File: src/rtl/mem_arbiter.sv
// -----------------------------------------------------------------------------
// mem_arbiter
//
// Shares one single-port synchronous RAM between two requesters: the CPU data
// port and a loader/DMA port. Each access takes three cycles:
//   IDLE     -> arbitration; the winner's wr/addr/wdata are captured
//   ACC_x    -> RAM command is presented (mem_en=1) for exactly one cycle
//   RESP_x   -> x_ack pulses; on a read x_rdata takes mem_rdata
// The loser of a tie waits with its request held. Its inputs are not looked at
// until it wins. A request that drops before it is granted disappears without
// touching memory.
//
// Configuration macro:
//   MEM_ARB_RR_EN  defined   -> round-robin on ties. The requester not granted
//                               last wins. After reset the CPU wins the first tie.
//                  undefined -> fixed priority, CPU over DMA; no last-grant state.
//
// Ports
//   clk                      sole clock, rising edge
//   reset                    synchronous, active-low reset
//   cpu_req/cpu_wr           CPU request (held until cpu_ack) and direction
//   cpu_addr/cpu_wdata       CPU address and write data
//   cpu_rdata                CPU read data, valid in the ack cycle, then held
//   cpu_ack                  one-cycle completion pulse for the CPU
//   cpu_stall                cpu_req & ~cpu_ack (combinational)
//   dma_*                    same meaning for the loader/DMA requester
//   mem_en/mem_we            registered RAM enable and write-enable
//   mem_addr/mem_wdata       registered RAM address and write data
//   mem_rdata                RAM read data, valid one cycle after mem_en
// -----------------------------------------------------------------------------
module mem_arbiter (
    input  logic        clk,
    input  logic        reset,

    input  logic        cpu_req,
    input  logic        cpu_wr,
    input  logic [15:0] cpu_addr,
    input  logic [15:0] cpu_wdata,
    output logic [15:0] cpu_rdata,
    output logic        cpu_ack,
    output logic        cpu_stall,

    input  logic        dma_req,
    input  logic        dma_wr,
    input  logic [15:0] dma_addr,
    input  logic [15:0] dma_wdata,
    output logic [15:0] dma_rdata,
    output logic        dma_ack,

    output logic        mem_en,
    output logic        mem_we,
    output logic [15:0] mem_addr,
    output logic [15:0] mem_wdata,
    input  logic [15:0] mem_rdata
);

    typedef enum logic [2:0] {
        IDLE     = 3'd0,
        ACC_CPU  = 3'd1,
        ACC_DMA  = 3'd2,
        RESP_CPU = 3'd3,
        RESP_DMA = 3'd4
    } state_e;

    state_e      state_q,     state_d;
    logic        mem_en_q,    mem_en_d;
    logic        mem_we_q,    mem_we_d;
    logic [15:0] mem_addr_q,  mem_addr_d;
    logic [15:0] mem_wdata_q, mem_wdata_d;
    logic        op_wr_q,     op_wr_d;     // direction of the access in flight
    logic        cpu_ack_q,   cpu_ack_d;
    logic        dma_ack_q,   dma_ack_d;
    logic [15:0] cpu_rdata_q, cpu_rdata_d;
    logic [15:0] dma_rdata_q, dma_rdata_d;

    logic        grant_cpu;
    logic        grant_dma;

    // -------------------------------------------------------------------------
    // Arbitration. Only evaluated by the FSM in IDLE.
    // -------------------------------------------------------------------------
`ifdef MEM_ARB_RR_EN
    logic last_grant_dma_q, last_grant_dma_d;   // 1: DMA was granted last

    always_comb begin
        // On a tie, the CPU wins only if the DMA had the previous grant.
        grant_cpu = cpu_req & (~dma_req | last_grant_dma_q);
        grant_dma = dma_req & ~grant_cpu;
    end

    always_comb begin
        last_grant_dma_d = last_grant_dma_q;
        if (state_q == IDLE) begin
            if (grant_cpu) begin
                last_grant_dma_d = 1'b0;
            end else if (grant_dma) begin
                last_grant_dma_d = 1'b1;
            end
        end
    end
`else
    always_comb begin
        grant_cpu = cpu_req;
        grant_dma = dma_req & ~cpu_req;
    end
`endif

    // -------------------------------------------------------------------------
    // Next-state and next-output logic.
    // NOTE: every signal gets a default before the case statement. A path that
    // leaves a signal unassigned in always_comb would infer a latch.
    // -------------------------------------------------------------------------
    always_comb begin
        state_d     = state_q;
        mem_en_d    = 1'b0;
        mem_we_d    = 1'b0;
        mem_addr_d  = mem_addr_q;
        mem_wdata_d = mem_wdata_q;
        op_wr_d     = op_wr_q;
        cpu_ack_d   = 1'b0;
        dma_ack_d   = 1'b0;

        unique case (state_q)
            IDLE: begin
                // The command registers double as the request latches. They
                // load on the transition into ACC_x, so mem_en appears one
                // cycle after the request is sampled.
                if (grant_cpu) begin
                    state_d     = ACC_CPU;
                    mem_en_d    = 1'b1;
                    mem_we_d    = cpu_wr;
                    mem_addr_d  = cpu_addr;
                    mem_wdata_d = cpu_wdata;
                    op_wr_d     = cpu_wr;
                end else if (grant_dma) begin
                    state_d     = ACC_DMA;
                    mem_en_d    = 1'b1;
                    mem_we_d    = dma_wr;
                    mem_addr_d  = dma_addr;
                    mem_wdata_d = dma_wdata;
                    op_wr_d     = dma_wr;
                end
            end
            ACC_CPU: begin
                state_d   = RESP_CPU;
                cpu_ack_d = 1'b1;
            end
            ACC_DMA: begin
                state_d   = RESP_DMA;
                dma_ack_d = 1'b1;
            end
            RESP_CPU,
            RESP_DMA: begin
                state_d = IDLE;
            end
            default: begin
                state_d = IDLE;
            end
        endcase
    end

    // The RAM returns read data in the RESP cycle, which is also the ack cycle.
    // Pass it straight through while responding to a read. Otherwise show the
    // held copy from the last completed read.
    always_comb begin
        cpu_rdata_d = cpu_rdata_q;
        dma_rdata_d = dma_rdata_q;
        if (state_q == RESP_CPU && !op_wr_q) begin
            cpu_rdata_d = mem_rdata;
        end
        if (state_q == RESP_DMA && !op_wr_q) begin
            dma_rdata_d = mem_rdata;
        end
    end

    // -------------------------------------------------------------------------
    // State registers.
    // NOTE: non-blocking assignments here, so every flop samples the values
    // from before the edge no matter what order the statements are in.
    // -------------------------------------------------------------------------
    always_ff @(posedge clk) begin
        if (!reset) begin
            // Reset abandons any access in flight. No ack is issued, and
            // mem_en is low from the next cycle on.
            state_q     <= IDLE;
            mem_en_q    <= 1'b0;
            mem_we_q    <= 1'b0;
            mem_addr_q  <= 16'h0000;
            mem_wdata_q <= 16'h0000;
            op_wr_q     <= 1'b0;
            cpu_ack_q   <= 1'b0;
            dma_ack_q   <= 1'b0;
            cpu_rdata_q <= 16'h0000;
            dma_rdata_q <= 16'h0000;
`ifdef MEM_ARB_RR_EN
            last_grant_dma_q <= 1'b1;   // CPU takes the first tie after reset
`endif
        end else begin
            state_q     <= state_d;
            mem_en_q    <= mem_en_d;
            mem_we_q    <= mem_we_d;
            mem_addr_q  <= mem_addr_d;
            mem_wdata_q <= mem_wdata_d;
            op_wr_q     <= op_wr_d;
            cpu_ack_q   <= cpu_ack_d;
            dma_ack_q   <= dma_ack_d;
            cpu_rdata_q <= cpu_rdata_d;
            dma_rdata_q <= dma_rdata_d;
`ifdef MEM_ARB_RR_EN
            last_grant_dma_q <= last_grant_dma_d;
`endif
        end
    end

    // -------------------------------------------------------------------------
    // Outputs
    // -------------------------------------------------------------------------
    assign mem_en    = mem_en_q;
    assign mem_we    = mem_we_q;
    assign mem_addr  = mem_addr_q;
    assign mem_wdata = mem_wdata_q;
    assign cpu_ack   = cpu_ack_q;
    assign dma_ack   = dma_ack_q;
    assign cpu_rdata = cpu_rdata_d;
    assign dma_rdata = dma_rdata_d;
    assign cpu_stall = cpu_req & ~cpu_ack_q;

endmodule

File: config.mk
export PLATFORM = ihp-sg13g2
export DESIGN_NAME = mem_arbiter
export DESIGN_NICKNAME = d
export VERILOG_FILES = /design/src/rtl/mem_arbiter.sv
export SDC_FILE = /design/constraint.sdc
export NUM_CORES = 1
export LEC_CHECK = 0
export BUFFER_PORTS_ARGS = -buffer_cell sg13g2_buf_4
export CAP_MARGIN = 0
export CORE_UTILIZATION = 40
export DETAILED_ROUTE_END_ITERATION = 10
export PLACE_DENSITY_LB_ADDON = 0.08
export REMOVE_ABC_BUFFERS = 1
export SYNTH_ARGS = -nofsm -noshare
export SYNTH_HDL_FRONTEND = slang
export SYNTH_SLANG_ARGS = --single-unit
File: constraint.sdc
create_clock -name clk -period 1.1 [get_ports clk]
set_input_delay 0.165 -clock clk [delete_from_list [all_inputs] [get_ports clk]]
set_output_delay 0.165 -clock clk [all_outputs]
set_load 0.02 [all_outputs]
==> results of run 1 <==
path summary, 6_finish.rpt:
path	depth (start not counted)	endpoint	slack [ps]
min reg2reg	2	mem_wdata[9]	290
max	6	dma_rdata[12]	-240
min	3	cpu_rdata_q[3]	20
max reg2reg	12	cpu_rdata_q[6]	-220
stage by stage:
step,cells,instance area [sq um]
after CTS,758,11000
after global routing,763,11300
after floorplan,430,6870
after detailed placement,647,9740
final,763,11300
after global placement,647,9740
area by class of cell:
cell class                 instances  share of cell area [%]
sequential                        72                    31.3
clock inverter                     8                   0.386
inverter                           4                   0.193
clock buffer                      17                    3.47
timing repair buffer             308                    34.8
multi-input combinational        282                    25.2
tie                               72                    4.63
routing by layer:
layer	vias up	wire length, um	track usage [%]
Metal1	2121	-	-
Metal2	1771	10100	23.3
Metal3	68	7780	14.3
Metal4	0	316	0
Metal5	-	0	0
cell usage in the layout (no fill, tap or decap), types with 3 or more instances in the layout:
cell type,instances
buf_4,157
buf_1,97
tiehi,72
dfrbpq_1,68
o21ai_1,65
nand2_1,63
buf_8,46
mux2_1,33
nand4_1,33
nand3_1,32
a21oi_1,30
buf_2,21
inv_1,12
nor2_1,4
dlygate4sd3_1,4
dfrbpq_2,4
nand2_2,3
a21oi_2,3
nor3_1,3
registers in the layout, indices dropped and copies added, names as in the netlist:
name         count
cpu_ack          1
cpu_rdata_q     16
dma_ack          1
dma_rdata_q     16
mem_addr        16
mem_en           1
mem_wdata       16
mem_we           1
op_wr_q          1
state_q          3
logic make-up (layout without fill, tap and decap cells):
logic type | Yosys count | after routing | share of synthesized area [%]
compound gates | 98 | 98 | 13.3
flops | 72 | 72 | 52.7
buf+inv | 43 | 337 | 5.40
simple gates | 151 | 151 | 19.5
mux | 33 | 33 | 8.95
other cells | 1 | 72 | 0.108
power by group through the flow:
stage	Clock, mW	Sequential, mW	Combinational [mW]
after floorplan	0	3.90	0.352
after global placement	0	3.85	1.08
after detailed placement	0	3.85	1.10
after CTS	1.90	3.82	1.19
after global routing	2.03	3.82	1.40
final	1.87	3.81	1.30
tightest hold or removal path, stage by stage:
cell,delay (ps)
buf_4,60
nand3_1,40
a21oi_1,50
Yosys cell counts (all sizes together) (3+ instances only):
master,instances
o21ai,65
nor3,4
nor2,5
buf,39
and2,4
or2,3
inv,4
nand3,32
nand4,33
dfrbpq,72
a21oi,33
nand2,66
mux2,33
what timing repair did:
item,in CTS,in global routing
hold buffers,0,4
gates resized for setup,42,34
endpoints found under the hold margin,0,4
setup buffers,86,22
pin swaps,62,43
setup endpoints to repair,32,72
==> metrics, run 1 <==
pre-CTS WS 21.9 ps; gr usage total 9.15%; Total Power Consumption around 7.0 mW; critical-path cell list or2_2 -> buf_8 -> buf_1 -> o21ai_1 -> nand2_1 -> buf_4; Num CTS Buffers 17; register area share after synthesis 52.7%; Placer Congestion approximately 0.55; max-fanout violation count 1; die width 164 um; Finished Core Util 70.4%; Max Freq between 700 and 800 MHz; part of the power in registers 54.7%; Vias 3,960; Reg clk slew, reported paths 30 ps; Initial Util 41.7%; Critical Path RT 940 ps; failing checks max-fanout violations, negative setup slack; total congestion overflow 0; clk sinks 72; total of max-cap violations 0; internal power roughly 5.6 mW; total number of yosys warnings 1; multi-input logic area 2840 sq um; ANT nets after route 0; cell family with the largest share of critical-path delay buffers and inverters; sw frac roughly a fifth; Worst R2R Start op_wr_q; Mapped Avg Cell Area 16.8 sq um; dominant cell type by area after synthesis dfrbpq_1; Post-Synthesis Cell Area around 6700 sq um; Skew-Pair Late Insertion Delay 340 ps; n_taps 0; Lkg Pwr 394 nW; Setup violations, final 36; fill cell count 776; CP bufs+invs 3; core area approximately 16,000 sq um; hpwl dp 13.6 mm; DR DRC count 0; I/O pin count 155; crit path time final 1340 ps; CP Launch Point state_q[1]; Main synth FF type dfrbpq_1; top cell type's share of synthesized area 52.7%; die area approximately 27,000 sq um; Max stage delay on crit path 200 ps; # nets final 843; Area Growth Syn to Fin 68.7%; Netlist cell types 20; vias in the first global route 4,250; Via density 5.19; switching power 1.39 mW; first-pass iteration count of the detailed router 4; Final Hold Vio Count 0; Register Area ~3500 sq um; Worst EP arrival 1180 ps; synthesized flop and latch total 72; unrepaired setup endpoints after global routing true; WL final 18.2 mm; Hold Crit Start mem_rdata[3]; crit path kind flip-flop to output pin; max_slew headroom 90.8%; WHS 22.2 ps; initial antenna violation count 0; H-tree depth 4; min-delay worst type input port to flip-flop; IO Port Bufs 154; largest fanout on the critical path 5; pwr dens 618 nW/um^2; Setup Skew 6.68 ps; Peak supply drop 11,100 uV; logic gate share of total power 18.6%; Syn Inst Count between 300 and 400; Std-Cell Rows 33; status finished with violations; Final Cycle Share 122%; CTS max path bufs 2; iteration-0 DRC count of the detailed router 168; top post-synthesis cells by area dfrbpq_1 (53%), mux2_1 (8.9%), o21ai_1 (8.8%); Clock Tree Root buf_4; clock group share of total power around a quarter; Tightest Pin Transition ~230 ps; largest net degree at the start of global routing 17; first-pass GRT wire length 27.6 mm; kind of start point of the critical path flip-flop; crit path max-delay cell type dfrbpq_2; kind of end point of the critical path output pin; antenna diode count 0; Slew Viols, Final 0; share of cells above drive strength 1 31.7%; setup TNS -6800 ps; die height approximately 160 um; CTS tree done; Final WS setup -242 ps; DR WL/cell about 24 um
Power figures use the tool's default switching activity.
==> inputs of run 2 (changes only) <==
--- a/config.mk
+++ b/config.mk
@@ -7,7 +7,9 @@
 export LEC_CHECK = 0
 export BUFFER_PORTS_ARGS = -buffer_cell sg13g2_buf_4
 export CAP_MARGIN = 0
-export CORE_UTILIZATION = 40
+export CELL_PAD_IN_SITES_DETAIL_PLACEMENT = 1
+export CELL_PAD_IN_SITES_GLOBAL_PLACEMENT = 1
+export CORE_UTILIZATION = 39
 export DETAILED_ROUTE_END_ITERATION = 10
 export PLACE_DENSITY_LB_ADDON = 0.08
 export REMOVE_ABC_BUFFERS = 1
==> metrics, run 2 (synthesized netlist as in run 1, its figures left out) <==
status finished with violations (unchanged); failing checks max-fanout violations, negative setup slack (unchanged); Max Freq 699 MHz (was 745 MHz); iteration-0 DRC count of the detailed router 292 (was 168); Reg clk slew, reported paths 30 ps (about the same); pwr dens 613 nW/um^2 (was 618 nW/um^2); max_slew headroom 91.3% (was 90.8%); gr usage total 10.8% (was 9.15%); Metal4 wire length 1.23 mm (was 316 um); Placer Congestion 0.544 (was 0.548); pre-CTS WS -140 ps (was 21.9 ps); fill cell count 1,084 (was 776); ANT nets after route 0 (unchanged); largest fanout on the critical path 7 (was 5); hpwl dp 14.6 mm (was 13.6 mm); initial antenna violation count 0 (unchanged); Peak supply drop 7230 uV (was 11,100 uV); crit path time final 1430 ps (was 1340 ps); DR WL/cell 30.1 um (was 23.8 um); kind of start point of the critical path flip-flop (unchanged); Num CTS Buffers 17 (unchanged); CTS tree done (unchanged); Via density 5.61 (was 5.19); IO Port Bufs 154 (unchanged); Finished Core Util 69.4% (was 70.4%); kind of end point of the critical path output pin (unchanged); Final WS setup -331 ps (was -242 ps); core area 16,800 sq um (was 16,000 sq um); crit path kind flip-flop to output pin (unchanged); Setup Skew 6.37 ps (was 6.68 ps); DR DRC count 0 (unchanged); Slew Viols, Final 0 (unchanged); n_taps 0 (unchanged); Lkg Pwr 341 nW (was 394 nW); Std-Cell Rows 34 (was 33); I/O pin count 155 (unchanged); min-delay worst type input port to flip-flop (unchanged); CTS max path bufs 2 (unchanged); die area 27,600 sq um (was 27,000 sq um); Initial Util 39.9% (was 41.7%); Metal3 WL 9.38 mm (was 7.78 mm); most frequent cells in the layout buf_4 (151), buf_1 (113), tiehi (72) (was buf_4 (157), buf_1 (97), tiehi (72)); largest net degree at the start of global routing 17 (unchanged); total congestion overflow 0 (unchanged); max-fanout violation count 1 (unchanged); wire length on Metal2 12.9 mm (was 10.1 mm); die height 166 um (was 164 um); Final Cycle Share 130% (was 122%); commonest non-fill, non-tap cell in the layout buf_4 (unchanged); antenna diode count 0 (unchanged); Critical Path RT 940 ps (about the same); clk sinks 72 (unchanged); Vias 4,378 (was 3,960); first-pass iteration count of the detailed router 4 (unchanged); Skew-Pair Late Insertion Delay 330 ps (was 340 ps); unrepaired setup endpoints after global routing true (unchanged); Final Hold Vio Count 0 (unchanged); Setup violations, final 54 (was 36); hold_buf cts 0 (unchanged); Tightest Pin Transition 217 ps (was 231 ps); vias in the first global route 4,640 (was 4,250); Clock Tree Root buf_4 (unchanged); WL final 23.5 mm (was 18.2 mm); H-tree depth 4 (unchanged); # nets final 860 (was 843); share of cells above drive strength 1 33.7% (was 31.7%); Area Growth Syn to Fin 73.9% (was 68.7%); die width 166 um (was 164 um); first-pass GRT wire length 33.8 mm (was 27.6 mm); Worst EP arrival 1270 ps (was 1180 ps); total of max-cap violations 0 (unchanged)
==> run 2: worst paths after layout <==
path                                    from               to  slack, ps  depth (start not counted)
worst min-delay path                 dma_req       state_q[1]         50                          3
worst min register to register  mem_wdata[8]     mem_wdata[8]        300                          2
worst max register to register    state_q[0]  dma_rdata_q[11]       -320                         11
worst max-delay path              state_q[0]     cpu_rdata[6]       -330                          7
==> run 2: per-stage QoR <==
step                hold slack, ps  TNS (ps)  cells  total power, mW  cell area (sq um)
floorplan                      252    -16680    430             4.26               6870
global placement               284         0    652             4.94               9790
detailed placement             290     -1590    653             4.97               9800
CTS                           15.7     -7620    785             6.96              11300
global route                  19.6    -16270    780             7.39              11600
finish                        46.8    -10210    780             7.13              11600
==> run 2: final cells by class <==
type | count | area (sq um) | share of cell area (%)
clock inverter | 8 | 43.5 | 0.374
clock buffer | 17 | 392 | 3.37
inverter | 4 | 21.8 | 0.187
sequential | 72 | 3530 | 30.4
timing repair buffer | 325 | 4210 | 36.2
multi-input combinational | 282 | 2910 | 25.0
tie | 72 | 523 | 4.49
==> run 2: where the power goes <==
part	internal, mW	switching, mW
logic	0.766	0.659
clock network	1.12	0.772
registers	3.76	0.0637
total	5.64	1.49
==> run 2: critical path, cell delays in order, from the launching register on <==
cell and delay (ps):
dfrbpq_2 220, buf_1 90, nand2_2 80, buf_8 100
buf_8 80, o21ai_1 160, nand2_1 110, buf_4 110
==> run 2: per-layer routing <==
layer / up-vias / GRT usage [%] / share of wire [%]
Metal4: 2 / 0.197 / 5.2
Metal2: 2073 / 29.2 / 55
Metal1: 2157 / - / -
Metal3: 146 / 15.6 / 40
Metal5: - / 0 / 0.12
==> run 2: what timing repair did <==
| item | in CTS | in global routing |
|---|---|---|
| setup endpoints to repair | 32 | 65 |
| pin swaps | 72 | 63 |
| resized for setup | 44 | 61 |
| setup buffers | 107 | 70 |
| gates cloned | 0 | 0 |
==> inputs of run 3 (changes only) <==
--- a/config.mk
+++ b/config.mk
@@ -11,6 +11,7 @@
 export CELL_PAD_IN_SITES_GLOBAL_PLACEMENT = 1
 export CORE_UTILIZATION = 39
 export DETAILED_ROUTE_END_ITERATION = 10
+export MAX_ROUTING_LAYER = Metal4
 export PLACE_DENSITY_LB_ADDON = 0.08
 export REMOVE_ABC_BUFFERS = 1
 export SYNTH_ARGS = -nofsm -noshare
==> metrics, run 3 (synthesized netlist as in run 1, its figures left out) <==
status finished with violations (unchanged); failing checks max-fanout violations, negative setup slack (unchanged); most frequent cells in the layout buf_4 (147), buf_1 (111), tiehi (72) (was buf_4 (151), buf_1 (113), tiehi (72)); Critical Path RT 940 ps (about the same); kind of end point of the critical path output pin (unchanged); unrepaired setup endpoints after global routing true (unchanged); n_taps 0 (unchanged); die width 166 um (unchanged); part of the power in registers 53.4% (was 53.5%); switching power 1.51 mW (was 1.49 mW); crit path max-delay cell type dfrbpq_2 (unchanged); min-delay worst type input port to flip-flop (unchanged); DR DRC count 0 (unchanged); Initial Util 39.9% (unchanged); first-pass GRT wire length 34.0 mm (was 33.8 mm); Setup Skew 7.19 ps (was 6.37 ps); crit path kind flip-flop to output pin (unchanged); iteration-0 DRC count of the detailed router 241 (was 292); DP Area 9800 sq um (unchanged); Num CTS Buffers 17 (unchanged); I/O pin count 155 (unchanged); Tightest Pin Transition 217 ps (about the same); clock group share of total power 26.8% (was 26.5%); CTS max path bufs 2 (unchanged); Slew Viols, Final 0 (unchanged); largest fanout on the critical path 7 (unchanged); Reg clk slew, reported paths 30 ps (about the same); critical-path cell list buf_1 -> nand2_2 -> buf_8 -> buf_8 -> o21ai_1 -> nand2_1 -> buf_4 (unchanged); first-pass iteration count of the detailed router 4 (unchanged); CP most frequent cell buf_8 (unchanged); max-fanout violation count 1 (unchanged); Final Hold Vio Count 0 (unchanged); CTS tree done (unchanged); gr usage total 15.1% (was 10.8%); commonest non-fill, non-tap cell in the layout buf_4 (unchanged); die height 166 um (unchanged); Placer Congestion 0.680 (was 0.544); IO Port Bufs 154 (unchanged); hpwl dp 14.6 mm (unchanged); Area Growth Syn to Fin 73.5% (was 73.9%); WL final 23.1 mm (was 23.5 mm); pwr dens 615 nW/um^2 (was 613 nW/um^2); setup TNS -9290 ps (was -10,210 ps); largest net degree at the start of global routing 17 (unchanged); design area 11,600 sq um (about the same); core area 16,800 sq um (unchanged); Total Power Consumption 7.15 mW (was 7.13 mW); sw frac 21.2% (was 20.9%); # nets final 855 (was 860); share of cells above drive strength 1 33.8% (was 33.7%); Max Freq 687 MHz (was 699 MHz); Setup violations, final 36 (was 54); Final WS setup -355 ps (was -331 ps); crit path time final 1460 ps (was 1430 ps); max_slew headroom 91.3% (about the same); Lkg Pwr 347 nW (was 341 nW); Max stage delay on crit path 200 ps (was 220 ps); total of max-cap violations 0 (unchanged); initial antenna violation count 0 (unchanged); logic gate share of total power 19.8% (was 20.0%); Clock Tree Root buf_4 (unchanged); WHS 32.0 ps (was 46.8 ps); Peak supply drop 8260 uV (was 7230 uV); kind of start point of the critical path flip-flop (unchanged); H-tree depth 4 (unchanged); Via density 5.58 (was 5.61); ANT nets after route 0 (unchanged); clk sinks 72 (unchanged); internal power 5.63 mW (was 5.64 mW); die area 27,600 sq um (unchanged); Worst EP arrival 1290 ps (was 1270 ps); Std-Cell Rows 34 (unchanged); Vias 4,323 (was 4,378); total congestion overflow 0 (unchanged); fill cell count 1,083 (was 1,084); DR WL/cell 29.9 um (was 30.1 um); antenna diode count 0 (unchanged); Final Cycle Share 132% (was 130%); Skew-Pair Late Insertion Delay 340 ps (was 330 ps); vias in the first global route 4,692 (was 4,640)
## run 3: changes by cell type in the layout (fill, tap and decap cells not counted), sizes merged
| cell | change |
|---|---|
| buf | -5 |
## run 3: worst max-delay path: cells and delay by family (launching register included)
kind / cells / cell delay [ps]
AND/OR/NAND/NOR: 2 / 210
buffers and inverters: 4 / 380
AO/OA/AOI/OAI: 1 / 160
flip-flops: 1 / 200
## run 3: timing repair
action / in CTS / in global routing
gates resized for setup: 44 / 61
setup buffers: 107 / 70
gates cloned: 0 / 0
pin swaps: 72 / 55
setup endpoints to repair: 32 / 65
hold endpoints to repair: 0 / 0
hold buffers: 0 / 0
## run 3: final timing paths
check | startpoint | cells after the start | endpoint | slack [ps]
setup reg to reg | op_wr_q | 12 | dma_rdata_q[12] | -260
hold reg to reg | mem_wdata[8] | 2 | mem_wdata[8] | 300
setup / recovery | state_q[0] | 7 | cpu_rdata[6] | -360
hold / removal | dma_req | 3 | state_q[1] | 30
## run 3: power groups by stage
| stage | clock [mW] | combinational, mW | sequential, mW |
|---|---|---|---|
| after global routing | 2.04 | 1.52 | 3.82 |
| after detailed placement | 0 | 1.11 | 3.85 |
| after CTS | 1.89 | 1.25 | 3.82 |
| final | 1.91 | 1.42 | 3.82 |
| after floorplan | 0 | 0.352 | 3.90 |
| after global placement | 0 | 1.10 | 3.84 |
## run 3: through the flow
step / setup WS (ps) / utilization [%] / instances
finish: -355 / 69.2 / 775
detailed placement: -140 / 58.4 / 653
global route: -436 / 69.2 / 775
global placement: 38.4 / 58.4 / 652
floorplan: -514 / - / 430
CTS: -233 / 67.1 / 785
## run 3: area by class of cell
cell class / instances / area, sq um / area share (%)
Inverter: 4 / 21.8 / 0.187
Clock buffer: 17 / 392 / 3.37
Timing Repair Buffer: 320 / 4180 / 36.0
Sequential cell: 72 / 3530 / 30.4
Multi-Input combinational cell: 282 / 2920 / 25.1
Tie cell: 72 / 523 / 4.50
Clock inverter: 8 / 43.5 / 0.375
## run 3: routing by layer
metal	vias up	global-route usage (%)	wire length (um)	part of all wire [%]
Metal4	0	0.197	708	3.1
Metal5	-	-	0	0
Metal1	2148	-	-	-
Metal2	2061	29.2	13200	57
Metal3	114	15.6	9280	40
